File: config.mk
export PLATFORM = asap7
export DESIGN_NAME = polaris_dbridge16
export DESIGN_NICKNAME = d
export VERILOG_FILES = /design/src/rtl/polaris_dbridge16.sv
export SDC_FILE = /design/constraint.sdc
export NUM_CORES = 1
export LEC_CHECK = 0
export ABC_CLOCK_PERIOD_IN_PS = 1230
export BUFFER_PORTS_ARGS = -buffer_cell BUFx3_ASAP7_75t_R
export CORE_MARGIN = 0.5
export CORE_UTILIZATION = 55
export CORNER = TC
export CTS_CLUSTER_DIAMETER = 50
export DETAILED_ROUTE_END_ITERATION = 10
export PLACE_DENSITY = 0.84
export SETUP_SLACK_MARGIN = 5.0
export SLEW_MARGIN = 20
export SYNTH_ARGS = -nofsm -noshare
export SYNTH_HDL_FRONTEND = slang
export SYNTH_SLANG_ARGS = --single-unit
File: constraint.sdc
# times in ps, capacitances in fF
create_clock -name clk_i -period 1230 [get_ports clk_i]
set_clock_uncertainty 10 [all_clocks]
set_input_delay 184.5 -clock clk_i [delete_from_list [all_inputs] [get_ports clk_i]]
set_output_delay 184.5 -clock clk_i [all_outputs]
set_load 0.5 [all_outputs]
File: src/rtl/polaris_dbridge16.sv
// 64-bit CPU data port to 16-bit memory bus bridge: splits one load/store into 1, 2 or 4 beats.
// Optional beat watchdog with error acknowledge: define POLARIS_DBRIDGE_TIMEOUT_EN.
module polaris_dbridge16 #(
    parameter int ADR_W   = 64,
    parameter int TIMEOUT = 255
) (
    input  logic             clk_i,
    input  logic             reset_i,
    input  logic [ADR_W-1:0] dadr_i,
    input  logic [63:0]      ddat_i,
    output logic [63:0]      ddat_o,
    input  logic             dwe_i,
    input  logic             dcyc_i,
    input  logic             dstb_i,
    input  logic [1:0]       dsiz_i,
    input  logic             dsigned_i,
    output logic             dack_o,
    output logic             misalign_o,
    output logic             derr_o,
    output logic [ADR_W-1:0] madr_o,
    output logic [15:0]      mdat_o,
    input  logic [15:0]      mdat_i,
    output logic [1:0]       msel_o,
    output logic             mwe_o,
    output logic             mcyc_o,
    output logic             mstb_o,
    input  logic             mack_i
);

    typedef enum logic [1:0] {IDLE, BEAT, DONE} state_t;

    state_t           state;
    logic [1:0]       siz_q;
    logic [1:0]       beat_q;
    logic             sgn_q;
    logic             lane_q;
    logic             we_q;
    logic [63:0]      wdat_q;
    logic [63:0]      rbuf_q;

    logic [ADR_W-1:0] align_mask;
    logic [ADR_W-1:0] base_w;
    logic             mis_w;
    logic [1:0]       last_w;
    logic [1:0]       beat_nxt;
    logic [7:0]       byte_w;
    logic [63:0]      rfull_w;
    logic [63:0]      rext_w;

`ifdef POLARIS_DBRIDGE_TIMEOUT_EN
    localparam int CNT_W = ($clog2(TIMEOUT + 1) > 8) ? $clog2(TIMEOUT + 1) : 8;
    logic [CNT_W-1:0] wait_cnt;
`else
    assign derr_o = 1'b0;
`endif

    // NOTE: every always_comb output gets a default first so no path can infer a latch.
    always_comb begin
        align_mask = ~((ADR_W'(1) << dsiz_i) - ADR_W'(1));
        mis_w      = |(dadr_i & ~align_mask);
        base_w     = dadr_i & align_mask & ~ADR_W'(1);
        last_w     = (siz_q == 2'd3) ? 2'd3 : (siz_q == 2'd2) ? 2'd1 : 2'd0;
        beat_nxt   = beat_q + 2'd1;
        byte_w     = lane_q ? mdat_i[15:8] : mdat_i[7:0];

        rfull_w                        = rbuf_q;
        rfull_w[{beat_q, 4'd0} +: 16]  = mdat_i;

        case (siz_q)
            2'd0:    rext_w = {{56{sgn_q & byte_w[7]}}, byte_w};
            2'd1:    rext_w = {{48{sgn_q & rfull_w[15]}}, rfull_w[15:0]};
            2'd2:    rext_w = {{32{sgn_q & rfull_w[31]}}, rfull_w[31:0]};
            default: rext_w = rfull_w;
        endcase
    end

    // NOTE: sequential state uses non-blocking assignments only, so every register sees pre-edge values.
    always_ff @(posedge clk_i or posedge reset_i) begin
        if (reset_i) begin
            state      <= IDLE;
            siz_q      <= '0;
            beat_q     <= '0;
            sgn_q      <= 1'b0;
            lane_q     <= 1'b0;
            we_q       <= 1'b0;
            wdat_q     <= '0;
            rbuf_q     <= '0;
            ddat_o     <= '0;
            dack_o     <= 1'b0;
            misalign_o <= 1'b0;
            madr_o     <= '0;
            mdat_o     <= '0;
            msel_o     <= '0;
            mwe_o      <= 1'b0;
            mcyc_o     <= 1'b0;
            mstb_o     <= 1'b0;
`ifdef POLARIS_DBRIDGE_TIMEOUT_EN
            derr_o     <= 1'b0;
            wait_cnt   <= '0;
`endif
        end else begin
            dack_o     <= 1'b0;
            misalign_o <= 1'b0;
            ddat_o     <= '0;
`ifdef POLARIS_DBRIDGE_TIMEOUT_EN
            derr_o     <= 1'b0;
`endif
            case (state)
                IDLE: begin
                    if (dcyc_i && dstb_i) begin
                        state      <= BEAT;
                        beat_q     <= '0;
                        siz_q      <= dsiz_i;
                        sgn_q      <= dsigned_i;
                        lane_q     <= dadr_i[0];
                        we_q       <= dwe_i;
                        wdat_q     <= ddat_i;
                        rbuf_q     <= '0;
                        mcyc_o     <= 1'b1;
                        mstb_o     <= 1'b1;
                        mwe_o      <= dwe_i;
                        madr_o     <= base_w;
                        misalign_o <= mis_w;
`ifdef POLARIS_DBRIDGE_TIMEOUT_EN
                        wait_cnt   <= '0;
`endif
                        if (dsiz_i == 2'd0) begin
                            msel_o <= dadr_i[0] ? 2'b10 : 2'b01;
                            mdat_o <= {ddat_i[7:0], ddat_i[7:0]};
                        end else begin
                            msel_o <= 2'b11;
                            mdat_o <= ddat_i[15:0];
                        end
                    end
                end

                BEAT: begin
                    if (mack_i) begin
                        rbuf_q <= rfull_w;
`ifdef POLARIS_DBRIDGE_TIMEOUT_EN
                        wait_cnt <= '0;
`endif
                        if (beat_q == last_w) begin
                            state  <= DONE;
                            mcyc_o <= 1'b0;
                            mstb_o <= 1'b0;
                            mwe_o  <= 1'b0;
                            msel_o <= '0;
                            dack_o <= 1'b1;
                            ddat_o <= we_q ? 64'd0 : rext_w;
                        end else begin
                            // Strobe stays up; only address and write lane advance.
                            beat_q <= beat_nxt;
                            madr_o <= madr_o + ADR_W'(2);
                            mdat_o <= wdat_q[{beat_nxt, 4'd0} +: 16];
                        end
                    end
`ifdef POLARIS_DBRIDGE_TIMEOUT_EN
                    else if (wait_cnt == CNT_W'(TIMEOUT - 1)) begin
                        state  <= DONE;
                        mcyc_o <= 1'b0;
                        mstb_o <= 1'b0;
                        mwe_o  <= 1'b0;
                        msel_o <= '0;
                        dack_o <= 1'b1;
                        derr_o <= 1'b1;
                    end else begin
                        wait_cnt <= wait_cnt + CNT_W'(1);
                    end
`endif
                end

                default: state <= IDLE;
            endcase
        end
    end

endmodule
==> impl_metrics.env, run 1 <==
export IMPL_critPathKind="in -> reg"
export IMPL_crit_path_end_kind="register"
export IMPL_diodes=0
export IMPL_io_pins=305
export IMPL_cts_root_buf="BUFx4"
export IMPL_postCtsSetupBuffers=0
export IMPL_via_per_inst=7.72
export IMPL_syn_avg_cell_area_um2=0.140
export IMPL_grt_max_degree=168
export IMPL_synthToLayoutAreaGrowth_pct=20.1
export IMPL_gp_congestion=0.580
export IMPL_syn_area_um2=223
export IMPL_initial_core_util_pct=55.5
export IMPL_ys_types=36
export IMPL_yosys_top_cells_count="286 x DFFASRHQNx1, 263 x INVx1, 163 x OA21x2"
export IMPL_synthTopCellsByArea="DFFASRHQNx1 49%, OA21x2 7.5%, OA211x2 5.9%"
export IMPL_route_m4_wl_um=778
export IMPL_seq_area_frac_synth_pct=48.7
export IMPL_power_density_mw_per_mm2=5030
export IMPL_die_y_um=21.1
export IMPL_cp_required_ps=1306
export IMPL_hold_path_depth=1
export IMPL_grt_util_all_layers_pct=14.0
export IMPL_overflow=0
export IMPL_setup_viol_count_final=0
export IMPL_fillers=2043
export IMPL_clock_fmax_ghz=1.69
export IMPL_grt_pass1_vias=16200
export IMPL_async_reset_ff_share_pct=100
export IMPL_dpl_instance_area_um2=258
export IMPL_routed_top_layer="M5"
export IMPL_design_area_um2=268
export IMPL_wire_per_inst_um=2.30
export IMPL_cts_tree="done"
export IMPL_hold_viol=0
export IMPL_rsz0062_at_grt="no"
export IMPL_synth_most_common_cell="DFFASRHQNx1"
export IMPL_drt_pass1_iter_count=6
export IMPL_synth_top_area_share_pct=48.7
export IMPL_wl_um=5220
export IMPL_clk_latency_ps=98
export IMPL_relSlewSlack_pct=27.4
export IMPL_syn_inst=1589
export IMPL_drive_gt1_share_pct=34.5
export IMPL_cts_max_level=2
export IMPL_drv_slew=0
export IMPL_hp_class="reg -> reg"
export IMPL_worst_slew_pin_slew_ps=232
export IMPL_ys_warnings_count=1
export IMPL_tns_ps=0
export IMPL_period_minus_slack_ps=591
export IMPL_m2Wirelength_um=1580
export IMPL_buffer_ports_inserted=302
export IMPL_synth_seq_cells=286
export IMPL_remaining_drc_errors=0
export IMPL_core_area_um2=401
export IMPL_dieArea_um2=446
export IMPL_dp_final_hpwl_um=3620
export IMPL_cts_sinks=286
export IMPL_period_share_pct=48.1
export IMPL_yosysTopAreaCell="DFFASRHQNx1"
export IMPL_outcome="completed"
export IMPL_grt_pass1_wl_um=8240
export IMPL_wl_m3_um=2630
export IMPL_vias=17500
export IMPL_peakVddDrop_mv=1.86
export IMPL_drv_cap=0
export IMPL_reg2regPathDepth=7
export IMPL_hold_slack_ps=53.6
export IMPL_ys_flop_type="DFFASRHQNx1"
export IMPL_cts_repair_resized=0
export IMPL_hold_buffers=0
export IMPL_cts_buffers=36
export IMPL_critPathLaunchType="input pin"
export IMPL_r2r_slack_ps=639
export IMPL_finalCoreUtilization_pct=66.7
export IMPL_crit_fanout=61
export IMPL_clkSlewWorstSetupHoldPaths_ps=15
export IMPL_rows=74
export IMPL_drtIter0Drc=646
export IMPL_ant_nets=0
export IMPL_cts_buffer_depth=3
export IMPL_num_nets_final=2252
export IMPL_leakagePower_nw=190
export IMPL_die_w_um=21.1
export IMPL_critPathArrivalTime_ps=667
[flip-flops by register name (all words and copies together) (netlist names)]
signal      cells
lane_q          1
mwe_o           1
msel_o          2
rbuf_q         64
mdat_o         16
mstb_o          1
siz_q           2
sgn_q           1
madr_o         63
wdat_q         64
beat_q          2
dack_o          1
state           2
misalign_o      1
we_q            1
ddat_o         64
[path summary, 6_finish.rpt]
path,from,endpoint
setup / recovery,dcyc_i,madr_o[40]
hold / removal,madr_o[7],madr_o[7]
setup reg to reg,state[1],madr_o[40]
hold reg to reg,madr_o[7],madr_o[7]
max in group asynchronous,reset_i,madr_o[32]
min in group asynchronous,reset_i,ddat_o[11]
[where the power goes]
part	leakage [nW]	switching, W	total, W	internal [W]
clock	12.2	0.0000976	0.000237	0.000140
combinational	131	0.000322	0.000647	0.000325
sequential	47.2	0.0000812	0.000462	0.000381
[cells in the final DEF, fill, tap and decap left out, types with 39 or more instances in the layout]
cell type	n
INVx1	262
OA211x2	113
BUFx3	314
DFFASRHQNx1	286
OA21x2	163
OR3x1	90
AO32x1	78
NAND2x1	122
BUFx8	39
AO21x1	103
TIEHIx1	286
[per-stage QoR]
step                power [W]  cells  setup WS (ps)
floorplan            0.000983   1875            244
global placement      0.00109   2208            556
detailed placement    0.00111   2208            555
CTS                   0.00134   2269            649
global route          0.00139   2270            620
finish                0.00135   2270            639
[kinds of logic (layout without fill, tap and decap cells)]
group	after synthesis	count (layout)	synth area share, %
AO/OA/AOI/OAI	545	545	27.0
flip-flops	286	286	48.7
buffers and inverters	394	641	9.49
other	2	288	0.0393
AND/OR/NAND/NOR	362	362	14.8
[worst max-delay path: stages]
cell and delay, ps:
BUFx3 14, AND2x2 24, NAND3x1 18, BUFx3 77, AO221x2 138, BUFx3 87
OR5x1 45, AO33x2 30, NOR2x1 12
[layout make-up]
cell class                      count  area, µm²  share of cell area (%)
Sequential cell                   286        108                    40.5
Timing Repair Buffer              317       28.3                    10.6
Inverter                          263       11.5                    4.32
Clock buffer                       61       9.20                    3.44
Tap cell                          148       4.32                    1.61
Tie cell                          288       12.6                    4.71
Multi-Input combinational cell    907       93.2                    34.8
[layer usage]
layer  up-vias  global-route usage (%)
M4         255                    4.31
M5           0                    3.95
M3        1605                    29.0
M6           0                       0
M7           -                       0
M1        6258                       -
M2        9414                    31.5
(Power assumes the default switching activity.)
==> inputs of run 2 (changes only) <==
ABC_CLOCK_PERIOD_IN_PS = 505   (was 1230)
CORE_UTILIZATION = 52   (was 55)
PLACE_DENSITY = 0.83   (was 0.84)
clock period = 505 ps   (was 1230 ps; I/O delays follow)
==> run 2 against run 1 <==
  * Critical path depth fell by 3
  * Largest power group unchanged
  * Global-route usage shrank 0.29 points
  * Worst setup slack worse by 560 ps
  * Hold slack worse by 48 ps
  * Core utilization is 0.89 points lower
  * Largest cell class unchanged
  * Critical endpoint is now ddat_o[61]
  * Sequential share of layout area down 1.6 points
  * Final area is 4.0% higher
  * Highest routed layer unchanged
  * Combinational power increased to 2.5 times the previous value
  * Cell count increased by 6.5%
  * Non-clock buffer count rose by 147
==> impl_metrics.env, run 2 (same netlist as run 1, synthesis figures left out) <==
export IMPL_m2Wirelength_um=1630
export IMPL_via_per_inst=7.45
export IMPL_clkSlewWorstSetupHoldPaths_ps=15
export IMPL_peakVddDrop_mv=3.81
export IMPL_r2r_start="state[0]"
export IMPL_grt_util_all_layers_pct=13.7
export IMPL_critPathArrivalTime_ps=492
export IMPL_power_frac_comb_pct=49.7
export IMPL_internal_power_w=0.00205
export IMPL_wl_m3_um=2800
export IMPL_initial_core_util_pct=52.6
export IMPL_critPathLaunchType="register"
export IMPL_wire_per_inst_um=2.25
export IMPL_route_m4_wl_um=800
export IMPL_power_switching_w=0.00123
export IMPL_reg2regPathDepth=6
export IMPL_outcome="completed"
export IMPL_hold_path_depth=4
export IMPL_hold_viol=0
export IMPL_cts_root_buf="BUFx4"
export IMPL_hold_slack_ps=5.31
export IMPL_switching_share_pct=37.6
export IMPL_drv_cap=0
export IMPL_power_w=0.00328
export IMPL_drive_gt1_share_pct=38.7
export IMPL_routed_top_layer="M5"
export IMPL_die_w_um=21.7
export IMPL_tns_ps=0
export IMPL_hold_end="madr_o[26]"
export IMPL_drv_slew=0
export IMPL_num_nets_final=2398
export IMPL_diodes=0
export IMPL_final_common_cell="BUFx3"
export IMPL_p_clk_share_pct=16.1
export IMPL_grt_pass1_wl_um=8450
export IMPL_dieArea_um2=471
export IMPL_r2r_slack_ps=78
export IMPL_hold_path_startpoint="dadr_i[26]"
export IMPL_rr_endpoint="ddat_o[61]"
export IMPL_drt_pass1_iter_count=4
export IMPL_layout_common_cells="328 x BUFx3, 286 x DFFASRHQNx1, 286 x TIEHIx1"
export IMPL_rows=76
export IMPL_overflow=0
export IMPL_worst_slew_pin_slew_ps=231
export IMPL_cp_required_ps=571
export IMPL_core_area_um2=423
export IMPL_dp_final_hpwl_um=3770
export IMPL_clock_fmax_ghz=2.34
export IMPL_leakagePower_nw=201
export IMPL_cts_max_level=2
export IMPL_power_density_mw_per_mm2=11800
export IMPL_hp_class="in -> reg"
export IMPL_crit_fanout=64
export IMPL_clk_latency_ps=98
export IMPL_period_share_pct=84.5
export IMPL_cts_tree="done"
export IMPL_vias=18000
export IMPL_remaining_drc_errors=0
export IMPL_pwr_share_seq_pct=34.2
export IMPL_gp_congestion=0.581
export IMPL_fillers=2046
export IMPL_crit_path_end_kind="register"
export IMPL_postCtsSetupBuffers=0
export IMPL_period_minus_slack_ps=427
export IMPL_synthToLayoutAreaGrowth_pct=24.9
export IMPL_grt_pass1_vias=16300
export IMPL_ant_nets=0
export IMPL_drtIter0Drc=576
export IMPL_cts_sinks=286
export IMPL_reg_largest_list="ddat_o x64, rbuf_q x64, wdat_q x64"
export IMPL_die_y_um=21.7
export IMPL_io_pins=305
export IMPL_cts_buffer_depth=3
export IMPL_buffer_ports_inserted=302
export IMPL_setup_viol_count_final=0
export IMPL_critPathKind="reg -> reg"
export IMPL_cts_buffers=35
export IMPL_wl_um=5430
export IMPL_relSlewSlack_pct=27.9
export IMPL_grt_max_degree=139
export IMPL_rsz0062_at_grt="no"
==> run 2: cell count changes in the layout (fill, tap and decap cells not counted), moves of 2 or more <==
cell and delta:
BUFx10 -2, BUFx2 +127, BUFx3 +14, BUFx6f +7, BUFx8 -3
==> run 2: what timing repair did <==
item,CTS,global route
hold buffers,94,32
resized for setup,0,0
endpoints found under the setup margin,0,0
endpoints found under the hold margin,144,39
==> run 2: cell type report <==
type / count / area, µm² / share of cell area, %
well taps: 152 / 4.43 / 1.59
clock inverters: 1 / 0.0729 / 0.0262
tie cells: 288 / 12.6 / 4.53
repair buffers: 464 / 39.9 / 14.3
flip-flops and latches: 286 / 108 / 38.9
multi-input cells: 907 / 93.2 / 33.5
clock buffers: 57 / 8.11 / 2.91
inverters: 263 / 11.6 / 4.17
==> run 2: metal layers <==
layer,vias up,global-route usage [%]
M3,1682,29.0
M5,0,3.63
M7,-,0
M4,244,3.72
M2,9547,30.8
M1,6548,-
M6,0,0
==> run 2: worst max-delay path by stage <==
stage               depth (start not counted)     start         end  slack [ps]
CTS                                         6  state[0]   ddat_o[6]          85
finish                                      6  state[0]  ddat_o[61]          78
detailed placement                          6  state[0]   ddat_o[6]          89
global placement                            6  state[0]   ddat_o[5]          92
global route                                6  state[0]  ddat_o[58]          65
floorplan                                   1   reset_i   beat_q[0]          32
==> run 2: metrics by stage <==
| step | area (µm²) | setup WS [ps] | util [%] | cells |
|---|---|---|---|---|
| after floorplan | 235 | 31.7 | - | 1875 |
| after global placement | 260 | 92.3 | 61.5 | 2232 |
| after detailed placement | 260 | 89.1 | 61.5 | 2232 |
| after CTS | 275 | 84.6 | 65.0 | 2384 |
| after global routing | 278 | 65.0 | 65.8 | 2418 |
| final | 278 | 78.5 | 65.8 | 2418 |
==> run 2: critical path: stages (launching register included) <==
cell,delay (ps)
DFFASRHQNx1,55
BUFx3,30
INVx1,50
AND3x1,112
AND3x1,50
BUFx6f,37
OA21x2,35
==> run 2: power groups by stage <==
stage | sequential [W] | combinational [W] | clock [W]
after detailed placement | 0.00113 | 0.00159 | 0
after global placement | 0.00113 | 0.00157 | 0
after floorplan | 0.00110 | 0.00130 | 0
after global routing | 0.00113 | 0.00170 | 0.000553
after CTS | 0.00112 | 0.00161 | 0.000529
final | 0.00112 | 0.00163 | 0.000529
==> inputs of run 3 (changes only) <==
ABC_CLOCK_PERIOD_IN_PS = 390   (was 505)
clock period = 390 ps   (was 505 ps; I/O delays follow)
==> run 3 against run 2 <==
  * Clock power is 46% higher
  * Sequential cell count stayed put
  * Critical path depth is 1 higher
  * Die area is the same
  * Fmax is 13% higher
  * Worst setup slack got worse by 67 ps
  * Non-clock buffer count up 212
  * Core utilization rose by 4.1 points
  * Largest cell class unchanged
==> impl_metrics.env, run 3 (same netlist as run 1, synthesis figures left out) <==
export IMPL_io_pins=305
export IMPL_peakVddDrop_mv=5.71
export IMPL_crit_fanout=11
export IMPL_num_nets_final=2611
export IMPL_grt_max_degree=107
export IMPL_hold_viol=0
export IMPL_design_area_um2=296
export IMPL_dpl_instance_area_um2=263
export IMPL_gp_congestion=0.580
export IMPL_cpPeakStageDelay_ps=69
export IMPL_wire_per_inst_um=2.34
export IMPL_cts_tree="done"
export IMPL_worst_slew_pin_slew_ps=233
export IMPL_initial_core_util_pct=52.6
export IMPL_cts_buffers=35
export IMPL_dieArea_um2=471
export IMPL_reg_largest_list="ddat_o x64, rbuf_q x64, wdat_q x64"
export IMPL_buffer_ports_inserted=302
export IMPL_m2Wirelength_um=1720
export IMPL_critPathArrivalTime_ps=458
export IMPL_cts_max_level=2
export IMPL_wl_um=6150
export IMPL_rsz0062_at_grt="no"
export IMPL_cp_cell_sequence="OR4x1 > OR3x1 > OR3x2 > BUFx3 > OR3x1 > OR5x1 > OA211x2"
export IMPL_ant_nets=0
export IMPL_layout_common_cells="360 x BUFx3, 308 x BUFx2, 286 x DFFASRHQNx1, 286 x TIEHIx1, 261 x INVx1"
export IMPL_vias=19800
export IMPL_outcome="completed"
export IMPL_diodes=0
export IMPL_drv_cap=0
export IMPL_route_m4_wl_um=953
export IMPL_relSlewSlack_pct=27.2
export IMPL_grt_pass1_wl_um=9380
export IMPL_reg2regPathDepth=7
export IMPL_wl_m3_um=3200
export IMPL_die_w_um=21.7
export IMPL_drive_gt1_share_pct=44.1
export IMPL_power_density_mw_per_mm2=15300
export IMPL_core_area_um2=423
export IMPL_drv_slew=0
export IMPL_clk_latency_ps=100
export IMPL_period_minus_slack_ps=379
export IMPL_setup_viol_count_final=0
export IMPL_hold_path_startpoint="dadr_i[35]"
export IMPL_r2r_slack_ps=11
export IMPL_grt_pass1_vias=18100
export IMPL_critPathKind="reg -> reg"
export IMPL_cts_buffer_depth=3
export IMPL_drtIter0Drc=620
export IMPL_overflow=0
export IMPL_rr_endpoint="madr_o[37]"
export IMPL_cp_required_ps=469
export IMPL_drt_pass1_iter_count=4
export IMPL_leakagePower_nw=221
export IMPL_clock_fmax_ghz=2.64
export IMPL_hold_end="madr_o[35]"
export IMPL_crit_slowest_cell="DFFASRHQNx1"
export IMPL_cts_root_buf="BUFx4"
export IMPL_clkSlewWorstSetupHoldPaths_ps=16
export IMPL_remaining_drc_errors=0
export IMPL_final_common_cell="BUFx3"
export IMPL_grt_util_all_layers_pct=15.3
export IMPL_dp_final_hpwl_um=3810
export IMPL_hold_path_depth=5
export IMPL_cts_sinks=286
export IMPL_post_place_cells=2264
export IMPL_crit_path_end_kind="register"
export IMPL_hp_class="in -> reg"
export IMPL_crit_top_cell="OR3x1"
export IMPL_via_per_inst=7.52
export IMPL_final_cells=2630
export IMPL_rows=76
export IMPL_r2r_start="madr_o[16]"
export IMPL_die_y_um=21.7
export IMPL_fillers=1911
export IMPL_period_share_pct=97.1
export IMPL_critPathLaunchType="register"
export IMPL_synthToLayoutAreaGrowth_pct=32.8
-- run 3: through the flow --
step	setup WS [ps]	utilization, %	setup TNS (ps)	hold slack (ps)	total power (W)
after floorplan	15.9	-	0	48.3	0.00309
after global placement	-4.96	62.2	-106	50.3	0.00355
after detailed placement	-7.21	62.2	-154	53.0	0.00358
after CTS	6.49	69.2	0	0.00278	0.00444
after global routing	5.82	69.9	0	-0.154	0.00464
final	11.2	69.9	0	5.85	0.00452
-- run 3: worst max path at each step --
stage	start	to	slack [ps]
after floorplan	madr_o[1]	madr_o[54]	16
after global placement	beat_q[0]	ddat_o[47]	-5
after detailed placement	beat_q[0]	ddat_o[62]	-7
after CTS	beat_q[0]	mdat_o[13]	6
after global routing	madr_o[16]	madr_o[37]	6
final	madr_o[16]	madr_o[37]	11
-- run 3: final cells by class --
type                       count  area [µm²]  area share (%)
clock buffer                  56        9.36            3.16
timing repair buffer         676        56.0            18.9
tap                          152        4.43            1.50
multi-input combinational    908        93.3            31.6
clock inverter                 1      0.0729          0.0246
tie                          288        12.6            4.26
sequential                   286         108            36.6
inverter                     263        11.6            3.93
-- run 3: critical path: cells and delay by family (launching register included) --
family / cells / cell delay, ps
flip-flops: 1 / 69
buffers and inverters: 1 / 33
AO/OA/AOI/OAI: 1 / 36
AND/OR/NAND/NOR: 5 / 218
-- run 3: report_power, final --
group	switching (W)	internal, W
registers	0.000218	0.00120
logic	0.00115	0.00118
clock network	0.000313	0.000461
-- run 3: metal layers --
| layer | up-vias | GRT usage [%] | part of all wire, % |
|---|---|---|---|
| M4 | 304 | 5.13 | 16 |
| M5 | 6 | 4.54 | 4.4 |
| M7 | - | 0 | 0 |
| M1 | 6975 | - | - |
| M3 | 2001 | 32.6 | 52 |
| M2 | 10500 | 32.7 | 28 |
| M6 | 0 | 0 | 0.033 |
-- run 3: repair_timing --
item | in CTS | in global routing
hold endpoints to repair | 287 | 44
hold buffers | 272 | 31
cloned | 1 | 0
resized for setup | 0 | 2
setup endpoints to repair | 32 | 57
setup buffers | 0 | 4
pin swaps | 0 | 0
